[src/rtl/bin2bcd_seq.sv]
// rtl/bin2bcd_seq.sv - sequential shift-add-3 binary to packed BCD converter
module bin2bcd_seq #(
  parameter int BITS_NUM = 14,
  parameter int DIGITS   = 4
) (
  input  logic                  CLK,
  input  logic                  CLR,
  input  logic                  CE,
  input  logic                  START,
  input  logic [BITS_NUM-1:0]   BIN,
  output logic                  BUSY,
  output logic                  DONE,
  output logic                  OVF,
  output logic [4*DIGITS-1:0]   BCD
);

  localparam int SCR_W = 4 * DIGITS;
  localparam int TOT_W = SCR_W + BITS_NUM;
  localparam int CNT_W = $clog2(BITS_NUM + 1);

  // 10**DIGITS evaluated at full 64-bit width so the limit is never truncated
  function automatic logic [63:0] pow10(input int n);
    logic [63:0] r;
    r = 64'd1;
    for (int i = 0; i < n; i++) begin
      r = r * 64'd10;
    end
    return r;
  endfunction

  localparam logic [63:0]       LIMIT = pow10(DIGITS);
  localparam logic [SCR_W-1:0]  SAT   = {DIGITS{4'h9}};

  typedef enum logic [1:0] {IDLE, SHIFT, FINISH} state_t;

  state_t               state;
  logic [BITS_NUM-1:0]  shift_reg;
  logic [SCR_W-1:0]     scratch;
  logic [CNT_W-1:0]     bit_cnt;
  logic                 ovf_cap;

  logic [SCR_W-1:0]     adj;
  logic [TOT_W-1:0]     shifted;
  logic [SCR_W-1:0]     scratch_nxt;
  logic [BITS_NUM-1:0]  shift_nxt;
  logic [63:0]          bin_wide;

  // One double-dabble step: add 3 to every digit >= 5, then shift the pair left by one
  always_comb begin
    adj = scratch;
    for (int i = 0; i < DIGITS; i++) begin
      if (scratch[4*i +: 4] >= 4'd5) begin
        adj[4*i +: 4] = scratch[4*i +: 4] + 4'd3;
      end
    end
    shifted     = {adj, shift_reg} << 1;
    scratch_nxt = shifted[TOT_W-1:BITS_NUM];
    shift_nxt   = shifted[BITS_NUM-1:0];
    bin_wide    = {{(64-BITS_NUM){1'b0}}, BIN};
  end

  // Conversion FSM; results only change in FINISH so BCD/OVF never show partial values
  always_ff @(posedge CLK) begin
    if (CLR) begin
      state     <= IDLE;
      shift_reg <= '0;
      scratch   <= '0;
      bit_cnt   <= '0;
      ovf_cap   <= 1'b0;
      BUSY      <= 1'b0;
      DONE      <= 1'b0;
      OVF       <= 1'b0;
      BCD       <= '0;
    end else begin
      DONE <= 1'b0;
      case (state)
        IDLE: begin
          if (CE && START) begin
            shift_reg <= BIN;
            scratch   <= '0;
            bit_cnt   <= CNT_W'(BITS_NUM);
            ovf_cap   <= (bin_wide >= LIMIT);
            BUSY      <= 1'b1;
            state     <= SHIFT;
          end
        end
        SHIFT: begin
          if (CE) begin
            scratch   <= scratch_nxt;
            shift_reg <= shift_nxt;
            bit_cnt   <= bit_cnt - CNT_W'(1);
            if (bit_cnt == CNT_W'(1)) begin
              state <= FINISH;
            end
          end
        end
        FINISH: begin
          BCD   <= ovf_cap ? SAT : scratch;
          OVF   <= ovf_cap;
          BUSY  <= 1'b0;
          DONE  <= 1'b1;
          state <= IDLE;
        end
        default: state <= IDLE;
      endcase
    end
  end

endmodule

[config.mk]
export PLATFORM = asap7
export DESIGN_NAME = bin2bcd_seq
export DESIGN_NICKNAME = d
export VERILOG_FILES = /design/src/rtl/bin2bcd_seq.sv
export SDC_FILE = /design/constraint.sdc
export NUM_CORES = 1
export LEC_CHECK = 0
export ABC_AREA = 1
export BUFFER_PORTS_ARGS = -buffer_cell BUFx4_ASAP7_75t_R
export CAP_MARGIN = 10
export CORE_ASPECT_RATIO = 0.8
export CORE_MARGIN = 1.2
export CORE_UTILIZATION = 30
export CORNER = BC
export CTS_BUF_LIST = BUFx4_ASAP7_75t_R BUFx8_ASAP7_75t_R BUFx16f_ASAP7_75t_R
export CTS_CLUSTER_SIZE = 8
export DETAILED_ROUTE_END_ITERATION = 10
export GPL_TIMING_DRIVEN = 0
export PLACE_DENSITY_LB_ADDON = 0.1
export SKIP_LAST_GASP = 1
export SLEW_MARGIN = 20
export SYNTH_ARGS = -nofsm -noshare
export SYNTH_HDL_FRONTEND = slang
export SYNTH_SLANG_ARGS = --single-unit
[constraint.sdc]
# times in ps, capacitances in fF
create_clock -name CLK -period 175 [get_ports CLK]
set_clock_uncertainty 5 [all_clocks]
set_input_delay 17.5 -clock CLK [delete_from_list [all_inputs] [get_ports CLK]]
set_output_delay 17.5 -clock CLK [all_outputs]
set_load 2 [all_outputs]
# Word-level counts from Yosys, hierarchy flattened
# Cells that the tools add are included.
word_totals:
  out_inout_bits: 19
  register_bits: 56
  input_bits: 18
op_classes:
  n_lt_le_gt_ge: 5
  reduce_logical: 8
  muxes: 21
  eq_ne: 6
  n_addsub: 5
op_table:
  columns: ["op", "count"]
  rows:
  - ["two-way mux 16 bit", 3]
  - ["case mux 16 bit (2 select lines)", 1]
  - ["two-way mux 14 bit", 2]
  - ["case mux 14 bit (2 select lines)", 1]
  - ["two-way mux 4 bit", 5]
  - [">= comparator 4 x 3 -> 1 bit (second input constant)", 4]
  - [">= comparator 14 bit (second input constant)", 1]
  - ["adder 4 x 2 -> 4 bit (second input constant)", 3]
  - ["case mux 4 bit (2 select lines)", 1]
  - ["two-way mux 2 bit", 3]
  - ["inequality test 2 bit (second input constant)", 3]
  - ["AND reduction 3 bit", 2]
  - ["equality test 4 x 1 -> 1 bit (second input constant)", 1]
  - ["case mux 2 bit (2 select lines)", 1]
  - ["AND reduction 2 bit", 2]
  - ["nonzero test 2 bit", 2]
  - ["subtractor 4 x 1 -> 4 bit (second input constant)", 1]
  - ["adder 3 x 2 -> 3 bit (second input constant)", 1]
  - ["two-way mux 3 bit", 1]
  - ["equality test 2 x 1 -> 1 bit (second input constant)", 1]
  - ["equality test 2 bit (second input constant)", 1]
  - ["logical NOT 2 bit", 1]
  - ["two-way mux 1 bit", 2]
  - ["case mux 1 bit (2 select lines)", 1]
  - ["logical AND 1 bit", 1]

# Longest topological paths before layout
# Gate-level depths: netlist of run 1.
logic_depth:
  ltp_word: 4
  depth_mapped: 7
  mapped_depth_nobuf: 7

# Worst setup path after synthesis of run 1
# OpenSTA, ideal clock, no wires.
synth_timing:
  path_type: "flip-flop to flip-flop"
  start: "register state[0]"
  end: "register shift_reg[2]"
  setup_slack_ps: -11.8
  stages_incl_launch_ff: 8
  arrival_time_ps: 166.6
  required_ps: 154.8
  synth_period_minus_slack_ps: 186.8
  setup_time_ps: 15.2
  path_buffers: 1
  cell_sequence: "DFFHQNx1 -> INVx2 -> NAND2x2 -> NOR2x2 -> NOR2x2 -> BUFx3 -> AO21x1 -> NOR2x1"
synth_between:
  elab_chain_len: 3
  word_cells_on_any_way: 7
synth_rtl:
  columns: ["element", "line", "rtl"]
  rows:
  - ["start: declaration", "36", "state_t state;"]
  - ["start signal: assignment", "65", "state <= IDLE;"]
  - ["start signal: assignment", "84", "state <= SHIFT;"]
  - ["start signal: assignment", "93", "state <= FINISH;"]
  - ["equality test 2 x 1 -> 1 bit / logical NOT 2 bit (equally long branches)", "76", "case (state)"]
  - ["inequality test 2 bit (no source line) / nonzero test 2 bit (equally long branches)", null, null]
  - ["AND reduction 3 bit (no source line)", null, null]
  - ["end signal: assignment", "90", "shift_reg <= shift_nxt;"]
  - ["end: declaration", "37", "logic [BITS_NUM-1:0] shift_reg;"]
# Several ways; a longest one is shown, not always the timed one.
# A chain may end at the register's enable or synchronous reset.

# Final worst setup path of run 1
layout_timing:
  start: "register state[1]"
  end: "register scratch[10]"
layout_between:
  elab_chain_len: 3
  word_cells_on_any_way: 7
layout_rtl:
  columns: ["element", "line", "rtl"]
  rows:
  - ["equality test 2 x 1 -> 1 bit / logical NOT 2 bit (equally long branches)", "76", null]
  - ["inequality test 2 bit (no source line) / nonzero test 2 bit (equally long branches)", null, null]
  - ["AND reduction 3 bit (no source line)", null, null]
  - ["end signal: assignment", "89", "scratch <= scratch_nxt;"]
  - ["end: declaration", "38", "logic [SCR_W-1:0] scratch;"]
# Several ways; a longest one is shown, not always the timed one.

==> impl_metrics.csv, run 1 <==
group,metric,value,unit
setup_path,cp_top_family,"simple AND/OR/NAND/NOR gates",
clock_network,clock_path_buffers,2,
yosys,netlist_area,44.6,um^2
power_and_ir_drop,powerDensity,18600,mW/mm^2
detailed_routing,avgRoutedWirePerCell,1.63,um
yosys,syn_area_per_cell,0.122,um^2
detailed_routing,firstDrtPassIters,3,
yosys,yosysUniqueCellTypes,24,
timing,fin_crit_sh,0.981,
timing,slew_headroom,0.732,
layout,n_antenna_cell,0,
timing,finalSetupViolCount,0,
yosys,ys_seq_elements,56,
detailed_routing,vias_per_cell,5.91,
setup_path,path_cells,"INVx1 > NOR2x1 > NAND2x2 > AOI21x1 > NAND2x1 > AOI21x1",
power_and_ir_drop,switching_share,0.287,
yosys,ys_seq_area_frac,0.366,
power_and_ir_drop,pwr-share-seq,0.519,
placed_design,dpl.cell_count,480,
layout,area_growth,20.2,%
timing,worstMarginPinSlew,85.8,ps
grt,grt_max_degree,19,
setup_path,cp_max_fo,7,
outcome,status,"completed",
setup_path,cp-end-kind,"flip-flop",
placed_design,placed_area,50.5,um^2
grt,overflow,0,
clock_network,clkLatencyLatePin,46,ps
setup_path,slowest_stage,"DFFHQNx2",
grt,grt_pass1_wl,1370,um
detailed_routing,finalWirelength,838,um
grt,globalRoutem3Util,0.0912,
setup_path,cp-start-kind,"flip-flop",
power_and_ir_drop,internal-power,712,uW
detailed_routing,ant_nets,0,
detailed_routing,via_count,3042,
timing,rsz0062_at_grt,"yes",
die,die_w,16.0,um
grt,busiest_layer,"M2",
setup_path,crit_type,"flip-flop to flip-flop",
grt,grt_use_m4,0.0156,
power_and_ir_drop,clockPowerShare,0.274,
power_and_ir_drop,p_switching,287,uW
timing,max_freq,5830,MHz
clock_network,cts_tree,"built",
setup_path,crit_top_cell,"AOI21x1",
clock_network,h-tree-depth,2,
layout,drive_above_1_share,0.261,
placed_design,pre_cts_slack,-28.8,ps
clock_network,cts-buffers-inserted,5,
placed_design,hpwl,625,um
yosys,netlist_instances,367,
timing,drv_slew,0,
setup_path,required,205,ps
timing,finalCriticalPeriod,172,ps
setup_path,crit_arrival,202,ps
timing,setup_slack,3.35,ps
power_and_ir_drop,vdd_ir_drop_max,4110,uV
hold_path,hold_class,"primary input to flip-flop",
die,coreArea,143,um^2
power_and_ir_drop,pwr-share-comb,0.207,
yosys,yosys_warnings,1,
timing,hold_violations,0,
die,start_util,0.313,
clock_network,root_buffer,"BUFx4",
detailed_routing,drc,0,
die,dieArea,213,um^2
job,maxCapViolations,0,
layout,final_cell_area,53.6,um^2
setup_path,cp_num_buf_inv,1,
clock_network,cts.sinks,56,
power_and_ir_drop,leakage,31.9,nW
grt,grt_pass1_vias,2944,
placed_design,port_buffers,35,
die,io_pins,37,
detailed_routing,drt_iter0_markers,32,
placed_design,place_congestion,0.536,
setup_path,max_stage_delay,52,ps
die,die_h,13.3,um
layout,layout.cells.non_filler,515,
clock_network,clk_pin_slew,23,ps
yosys,syn-num-nets,385,
die,rows,39,
grt,globalRouteTotalUtil,0.0496,
layout,fin_nets,455,
grt,grtUsagem2,0.116,
-- layer usage --
metal	vias up	wire length, um
M7	-	0
M6	0	0
M5	0	37
M4	35	35
M3	87	377
M2	1617	387
M1	1303	-
-- worst paths after layout --
kind / startpoint / to / slack (ps) / depth (start not counted)
worst max-delay path: state[1] / scratch[10] / 3 / 6
worst min-delay path: CE / bit_cnt[0] / 5 / 4
worst max register to register: state[1] / scratch[10] / 3 / 6
worst min register to register: BCD[3] / BCD[3] / 40 / 2
-- worst register-to-register path, stage delays in order (launching register included) --
cell	delay [ps]
DFFHQNx2	52
INVx1	16
NOR2x1	26
NAND2x2	25
AOI21x1	18
NAND2x1	10
AOI21x1	9
-- Yosys cell counts --
library cell  number  area [um^2]
INVx1             57         2.49
DFFHQNx1          56         16.3
NAND2x1           56         4.90
NOR2x1            45         3.94
AOI21x1           42         4.90
BUFx2             20         1.46
AO21x1            18         1.57
AO22x1            17         2.23
OAI21x1           11         1.28
AOI22x1            9         1.31
OA21x2             6        0.612
NAND3x1            5        0.802
BUFx3              4        0.350
NOR3x1             4        0.642
AND2x2             3        0.262
AND3x1             3        0.262
NOR2x2             3        0.437
OR2x2              2        0.175
AND4x1             1        0.102
BUFx4f             1        0.117
INVx2              1       0.0583
NAND2x2            1        0.146
OAI22x1            1        0.146
OR4x1              1        0.102
-- what timing repair did --
item / in CTS / in global routing
cloned: 0 / 0
resized for setup: 3 / 2
setup buffers: 3 / 3
hold buffers: 23 / 0
endpoints found under the hold margin: 17 / 0
endpoints found under the setup margin: 34 / 29
pin swaps: 2 / 1
-- power by group through the flow --
stage               logic (mW)  clock network, mW  registers [mW]
floorplan                0.156                  0           0.538
global placement         0.190                  0           0.539
detailed placement       0.191                  0           0.539
CTS                      0.206              0.283           0.519
global route             0.218              0.295           0.520
finish                   0.206              0.273           0.519
-- placed cells by master (no fill, tap or decap) --
cell type / n
INVx1: 57
NAND2x1: 55
DFFHQNx1: 54
NOR2x1: 45
BUFx2: 42
AOI21x1: 42
BUFx4: 40
AO21x1: 18
AO22x1: 17
OAI21x1: 11
AOI22x1: 9
BUFx3: 7
OA21x2: 6
NAND3x1: 5
BUFx4f: 4
NOR3x1: 4
AND3x1: 3
NOR2x2: 3
AND2x2: 3
NAND2x2: 2
OR2x2: 2
BUFx8: 2
DFFHQNx2: 2
INVx2: 1
AND4x1: 1
OAI22x1: 1
OR4x1: 1
-- area by class of cell --
type	count	area [um^2]
Clock buffer	7	0.860
Multi-Input combinational cell	228	23.9
Tap cell	78	2.27
Sequential cell	56	16.4
Buffer	24	1.94
Inverter	58	2.55
Fill cell	748	89.1
Timing Repair Buffer	64	5.77
-- through the flow --
step | setup TNS [ps] | power, mW | utilization | hold slack, ps
final | 0 | 0.999 | 0.376 | 5.41
after global routing | -28.0 | 1.03 | 0.376 | 4.98
after CTS | 0 | 1.01 | 0.374 | 4.28
after detailed placement | -883 | 0.730 | 0.354 | 32.8
after global placement | -934 | 0.730 | 0.354 | 32.8
after floorplan | -278 | 0.694 | - | 14.0
-- cells by family after synthesis --
kind of cell | synth area share
AOI/OAI and AO/OA | 0.270
DFF | 0.366
and+or+nand+nor | 0.264
buffers and inverters | 0.100
Note: power is estimated with default switching activity, not from simulation.
==> run 2: changes to the inputs <==
--- a/config.mk
+++ b/config.mk
@@ -8,7 +8,7 @@
 export ABC_AREA = 1
 export BUFFER_PORTS_ARGS = -buffer_cell BUFx4_ASAP7_75t_R
 export CAP_MARGIN = 10
-export CORE_ASPECT_RATIO = 0.8
+export CORE_ASPECT_RATIO = 1.4
 export CORE_MARGIN = 1.2
 export CORE_UTILIZATION = 30
 export CORNER = BC
@@ -16,6 +16,7 @@
 export CTS_CLUSTER_SIZE = 8
 export DETAILED_ROUTE_END_ITERATION = 10
 export GPL_TIMING_DRIVEN = 0
+export MAX_ROUTING_LAYER = M5
 export PLACE_DENSITY_LB_ADDON = 0.1
 export SKIP_LAST_GASP = 1
 export SLEW_MARGIN = 20
==> run 2 against run 1 <==
Final area grew 0.92%. Setup slack gained 3.3 ps. Critical path depth grew 1. Combinational power is essentially flat. Count of clock-buffer cells in the layout shrank 1. Sequential power is essentially flat. Die area grew 0.22%. First-iteration DRC count shrank 47%. Power shrank 3.5%. Critical endpoint is now scratch[12]. Largest power group unchanged. Highest routed layer unchanged.
==> impl_metrics.csv, run 2 (synthesis results as in run 1) <==
group,metric,value,unit
clock_network,root_buffer,"BUFx4",
setup_path,path_cells,"BUFx3 > NAND2x1 > NOR2x2 > NOR2x2 > BUFx6f > NAND2x1 > AOI21x1",
power_and_ir_drop,leakage,31.8,nW
timing,finalCriticalPeriod,168,ps
placed_design,dpl.cell_count,506,
die,die_w,12.7,um
placed_design,hpwl,630,um
layout,layout_commonest_cell,"INVx1",
timing,setup_slack,6.68,ps
grt,grt_pass1_wl,1350,um
setup_path,slowest_stage,"DFFHQNx2",
layout,layout.cells.non_filler,538,
die,rows,52,
clock_network,clock_path_buffers,2,
grt,grt_max_degree,19,
setup_path,crit_type,"flip-flop to flip-flop",
detailed_routing,drc,0,
placed_design,port_buffers,35,
layout,drive_above_1_share,0.258,
layout,area_growth,21.3,%
hold_path,hold_class,"primary input to flip-flop",
clock_network,cts.sinks,56,
setup_path,required,203,ps
layout,fin_nets,452,
job,maxCapViolations,0,
detailed_routing,vias_per_cell,5.44,
timing,hold_violations,0,
detailed_routing,finalWirelength,832,um
clock_network,cts_tree,"built",
layout,n_antenna_cell,0,
grt,globalRouteTotalUtil,0.0634,
detailed_routing,ant_nets,0,
timing,slew_headroom,0.738,
timing,max_freq,5940,MHz
setup_path,cp_num_buf_inv,2,
die,start_util,0.310,
detailed_routing,firstDrtPassIters,3,
die,die_h,16.8,um
setup_path,crit_arrival,197,ps
setup_path,cp-start-kind,"flip-flop",
die,coreArea,144,um^2
layout,layout_common_cells,"INVx1, NAND2x1, DFFHQNx1",
grt,overflow,0,
timing,finalSetupViolCount,0,
detailed_routing,avgRoutedWirePerCell,1.55,um
power_and_ir_drop,power,964,uW
grt,grt_pass1_vias,2912,
detailed_routing,drt_iter0_markers,17,
timing,drv_slew,0,
timing,fin_crit_sh,0.962,
timing,worstMarginPinSlew,83.8,ps
die,dieArea,214,um^2
timing,tns,0,ps
setup_path,cp-end-kind,"flip-flop",
clock_network,clkLatencyLatePin,46,ps
power_and_ir_drop,powerDensity,17800,mW/mm^2
placed_design,pre_cts_slack,-29.1,ps
power_and_ir_drop,vdd_ir_drop_max,5590,uV
outcome,status,"completed",
die,io_pins,37,
clock_network,cts-buffers-inserted,5,
setup_path,cp_max_fo,10,
setup_path,max_stage_delay,46,ps
clock_network,clk_pin_slew,24,ps
setup_path,cp_top_family,"simple AND/OR/NAND/NOR gates",
detailed_routing,via_count,2929,
placed_design,place_congestion,0.560,
clock_network,h-tree-depth,2,
## run 2: power breakdown
part	leakage (nW)	switching [mW]	internal, mW	total (mW)
Combinational	22.1	0.122	0.0854	0.208
Sequential	9.26	0.0118	0.507	0.518
Clock	0.489	0.153	0.0850	0.238
Total	31.8	0.287	0.677	0.964
## run 2: what timing repair did
item	in CTS	in global routing
endpoints found under the hold margin	16	0
hold buffers	20	0
pin swaps	2	1
resized for setup	4	5
setup buffers	3	3
setup endpoints to repair	34	23
## run 2: cell type report
| class | instances | area (um^2) |
|---|---|---|
| Clock inverter | 1 | 0.0583 |
| Clock buffer | 6 | 0.612 |
| Inverter | 58 | 2.55 |
| Multi-Input combinational cell | 228 | 23.9 |
| Timing Repair Buffer | 61 | 5.55 |
| Sequential cell | 56 | 16.4 |
| Tap cell | 104 | 3.03 |
| Buffer | 24 | 2.03 |
| Fill cell | 736 | 89.9 |
## run 2: worst reg2reg max path, stage delays in order (launching register included)
cell and delay (ps):
DFFHQNx2 46, BUFx3 20, NAND2x1 13, NOR2x2 12
NOR2x2 17, BUFx6f 21, NAND2x1 14, AOI21x1 9
## run 2: path summary, 6_finish.rpt
check                              start           end  slack (ps)  cells after the start
worst min-delay path              BIN[8]  shift_reg[8]           1                      4
worst max-delay path            state[0]   scratch[12]           7                      7
worst min register to register   BCD[11]       BCD[11]          40                      2
worst max register to register  state[0]   scratch[12]           7                      7
## run 2: per-stage QoR
stage	cell area (um^2)	hold slack (ps)	utilization
after CTS	53.7	0.257	0.373
after global placement	51.2	32.8	0.356
after detailed placement	51.2	33.1	0.356
final	54.1	1.03	0.376
after global routing	54.1	1.24	0.376
after floorplan	44.6	14.0	-
## run 2: routing by layer
metal	global-route usage	wire length (um)	vias to the layer above
M3	0.107	437	63
M2	0.104	354	1549
M6	-	0	0
M7	-	0	-
M1	-	-	1297
M4	0.0101	21	20
M5	0.0139	19	0
==> run 3: changes to the inputs <==
--- a/config.mk
+++ b/config.mk
@@ -6,13 +6,12 @@
 export NUM_CORES = 1
 export LEC_CHECK = 0
 export ABC_AREA = 1
-export BUFFER_PORTS_ARGS = -buffer_cell BUFx4_ASAP7_75t_R
+export BUFFER_PORTS_ARGS = -buffer_cell BUFx2_ASAP7_75t_R
 export CAP_MARGIN = 10
 export CORE_ASPECT_RATIO = 1.4
 export CORE_MARGIN = 1.2
 export CORE_UTILIZATION = 30
 export CORNER = BC
-export CTS_BUF_LIST = BUFx4_ASAP7_75t_R BUFx8_ASAP7_75t_R BUFx16f_ASAP7_75t_R
 export CTS_CLUSTER_SIZE = 8
 export DETAILED_ROUTE_END_ITERATION = 10
 export GPL_TIMING_DRIVEN = 0
==> run 3 against run 2 <==
Sequential share of layout area grew 0.29 points. Final area shrank 0.94%. Non-clock buffer count grew 6. Utilization shrank 0.35 points. Sequential power is essentially flat. Largest power group unchanged.
==> impl_metrics.csv, run 3 (synthesis results as in run 1) <==
group,metric,value,unit
timing,finalCriticalPeriod,171,ps
layout,fin_util,0.372,
grt,globalRouteTotalUtil,0.0662,
placed_design,pre_cts_slack,-29.1,ps
power_and_ir_drop,power,979,uW
setup_path,cp-start-kind,"flip-flop",
detailed_routing,drt_iter0_markers,21,
detailed_routing,firstDrtPassIters,3,
hold_path,hold_class,"primary input to flip-flop",
timing,whs,4.44,ps
grt,grt_pass1_wl,1420,um
timing,worstMarginPinSlew,84.2,ps
clock_network,clock_path_buffers,2,
grt,grt_pass1_vias,3027,
timing,finalSetupViolCount,0,
setup_path,required,210,ps
placed_design,hpwl,639,um
timing,max_freq,5840,MHz
clock_network,h-tree-depth,2,
timing,fin_crit_sh,0.978,
clock_network,root_buffer,"BUFx4",
die,dieArea,214,um^2
setup_path,crit_arrival,206,ps
grt,grt_max_degree,16,
placed_design,dpl.cell_count,506,
outcome,status,"completed",
timing,setup_slack,3.84,ps
clock_network,cts_tree,"built",
job,maxCapViolations,0,
detailed_routing,ant_nets,0,
timing,slew_headroom,0.737,
timing,hold_violations,0,
detailed_routing,finalWirelength,851,um
die,die_w,12.7,um
placed_design,place_congestion,0.556,
detailed_routing,via_count,2998,
detailed_routing,avgRoutedWirePerCell,1.56,um
die,die_h,16.8,um
die,io_pins,37,
setup_path,cp_max_fo,6,
timing,drv_slew,0,
layout,layout.cells.non_filler,545,
layout,n_antenna_cell,0,
clock_network,cts-buffers-inserted,5,
layout,drive_above_1_share,0.270,
die,coreArea,144,um^2
detailed_routing,drc,0,
die,rows,52,
setup_path,cp-end-kind,"flip-flop",
clock_network,cts.sinks,56,
power_and_ir_drop,vdd_ir_drop_max,5780,uV
power_and_ir_drop,powerDensity,18300,mW/mm^2
setup_path,crit_type,"flip-flop to flip-flop",
grt,overflow,0,
die,start_util,0.310,
clock_network,clk_pin_slew,23,ps
layout,layout_common_cells,"BUFx2, INVx1, NAND2x1",
placed_design,port_buffers,35,
detailed_routing,vias_per_cell,5.50,
layout,area_growth,20.2,%
layout,fin_nets,458,
power_and_ir_drop,leakage,31.0,nW
layout,layout_commonest_cell,"BUFx2",
clock_network,clkLatencyLatePin,45,ps
timing,rsz0062_at_grt,"yes",
## run 3: cell types whose count changed in the layout (fill, tap and decap cells not counted), sizes merged
| cell | before | now |
|---|---|---|
| INV | 59 | 58 |
| BUF | 91 | 99 |
## run 3: metal layers
metal / wire length (um) / up-vias / GRT usage / part of all wire
M6: 0 / 0 / - / 0
M4: 29 / 18 / 0.0116 / 0.034
M5: 18 / 0 / 0.0135 / 0.021
M7: 0 / - / - / 0
M1: - / 1310 / - / -
M3: 450 / 72 / 0.112 / 0.53
M2: 352 / 1598 / 0.108 / 0.41
## run 3: critical path, cell delays in order, from the launching register on
cell	delay (ps)
DFFHQNx2	50
INVx2	12
NAND2x2	14
NOR2x2	14
NOR2x2	17
INVx1	24
OAI22x1	12
BUFx2	15
## run 3: layout make-up
type,instances,area (um^2)
tap,104,3.03
multi-input combinational,228,23.9
timing repair buffer,66,4.93
buffer,25,2.04
sequential,56,16.4
fill,759,90.4
inverter,58,2.55
clock buffer,8,0.773
## run 3: final timing paths
path                            startpoint           end  slack (ps)  depth (start not counted)
worst max-delay path              state[0]  shift_reg[0]           4                          7
worst min-delay path                    CE    bit_cnt[0]           4                          4
worst min register to register     BCD[11]       BCD[11]          40                          2
worst max register to register    state[0]  shift_reg[0]           4                          7
## run 3: repair_timing
item | CTS | global route
gates resized for setup | 2 | 5
hold buffers | 23 | 0
pin swaps | 2 | 1
endpoints found under the hold margin | 17 | 0
setup buffers | 7 | 1
setup endpoints to repair | 34 | 26
## run 3: power by group
| group | internal, mW | switching, mW | total, mW | leakage, nW |
|---|---|---|---|---|
| registers | 0.507 | 0.0125 | 0.519 | 9.26 |
| clock network | 0.0977 | 0.156 | 0.254 | 0.554 |
| logic | 0.0828 | 0.123 | 0.206 | 21.1 |
| total | 0.687 | 0.291 | 0.979 | 31.0 |
## run 3: metrics by stage
| stage | TNS (ps) | instance area [um^2] |
|---|---|---|
| 6_report | 0 | 53.6 |
| 3_5_place_dp | -912 | 50.2 |
| 5_1_grt | -34.5 | 53.6 |
| 4_1_cts | 0 | 53.4 |
| 3_3_place_gp | -958 | 50.2 |
| 2_1_floorplan | -278 | 44.6 |
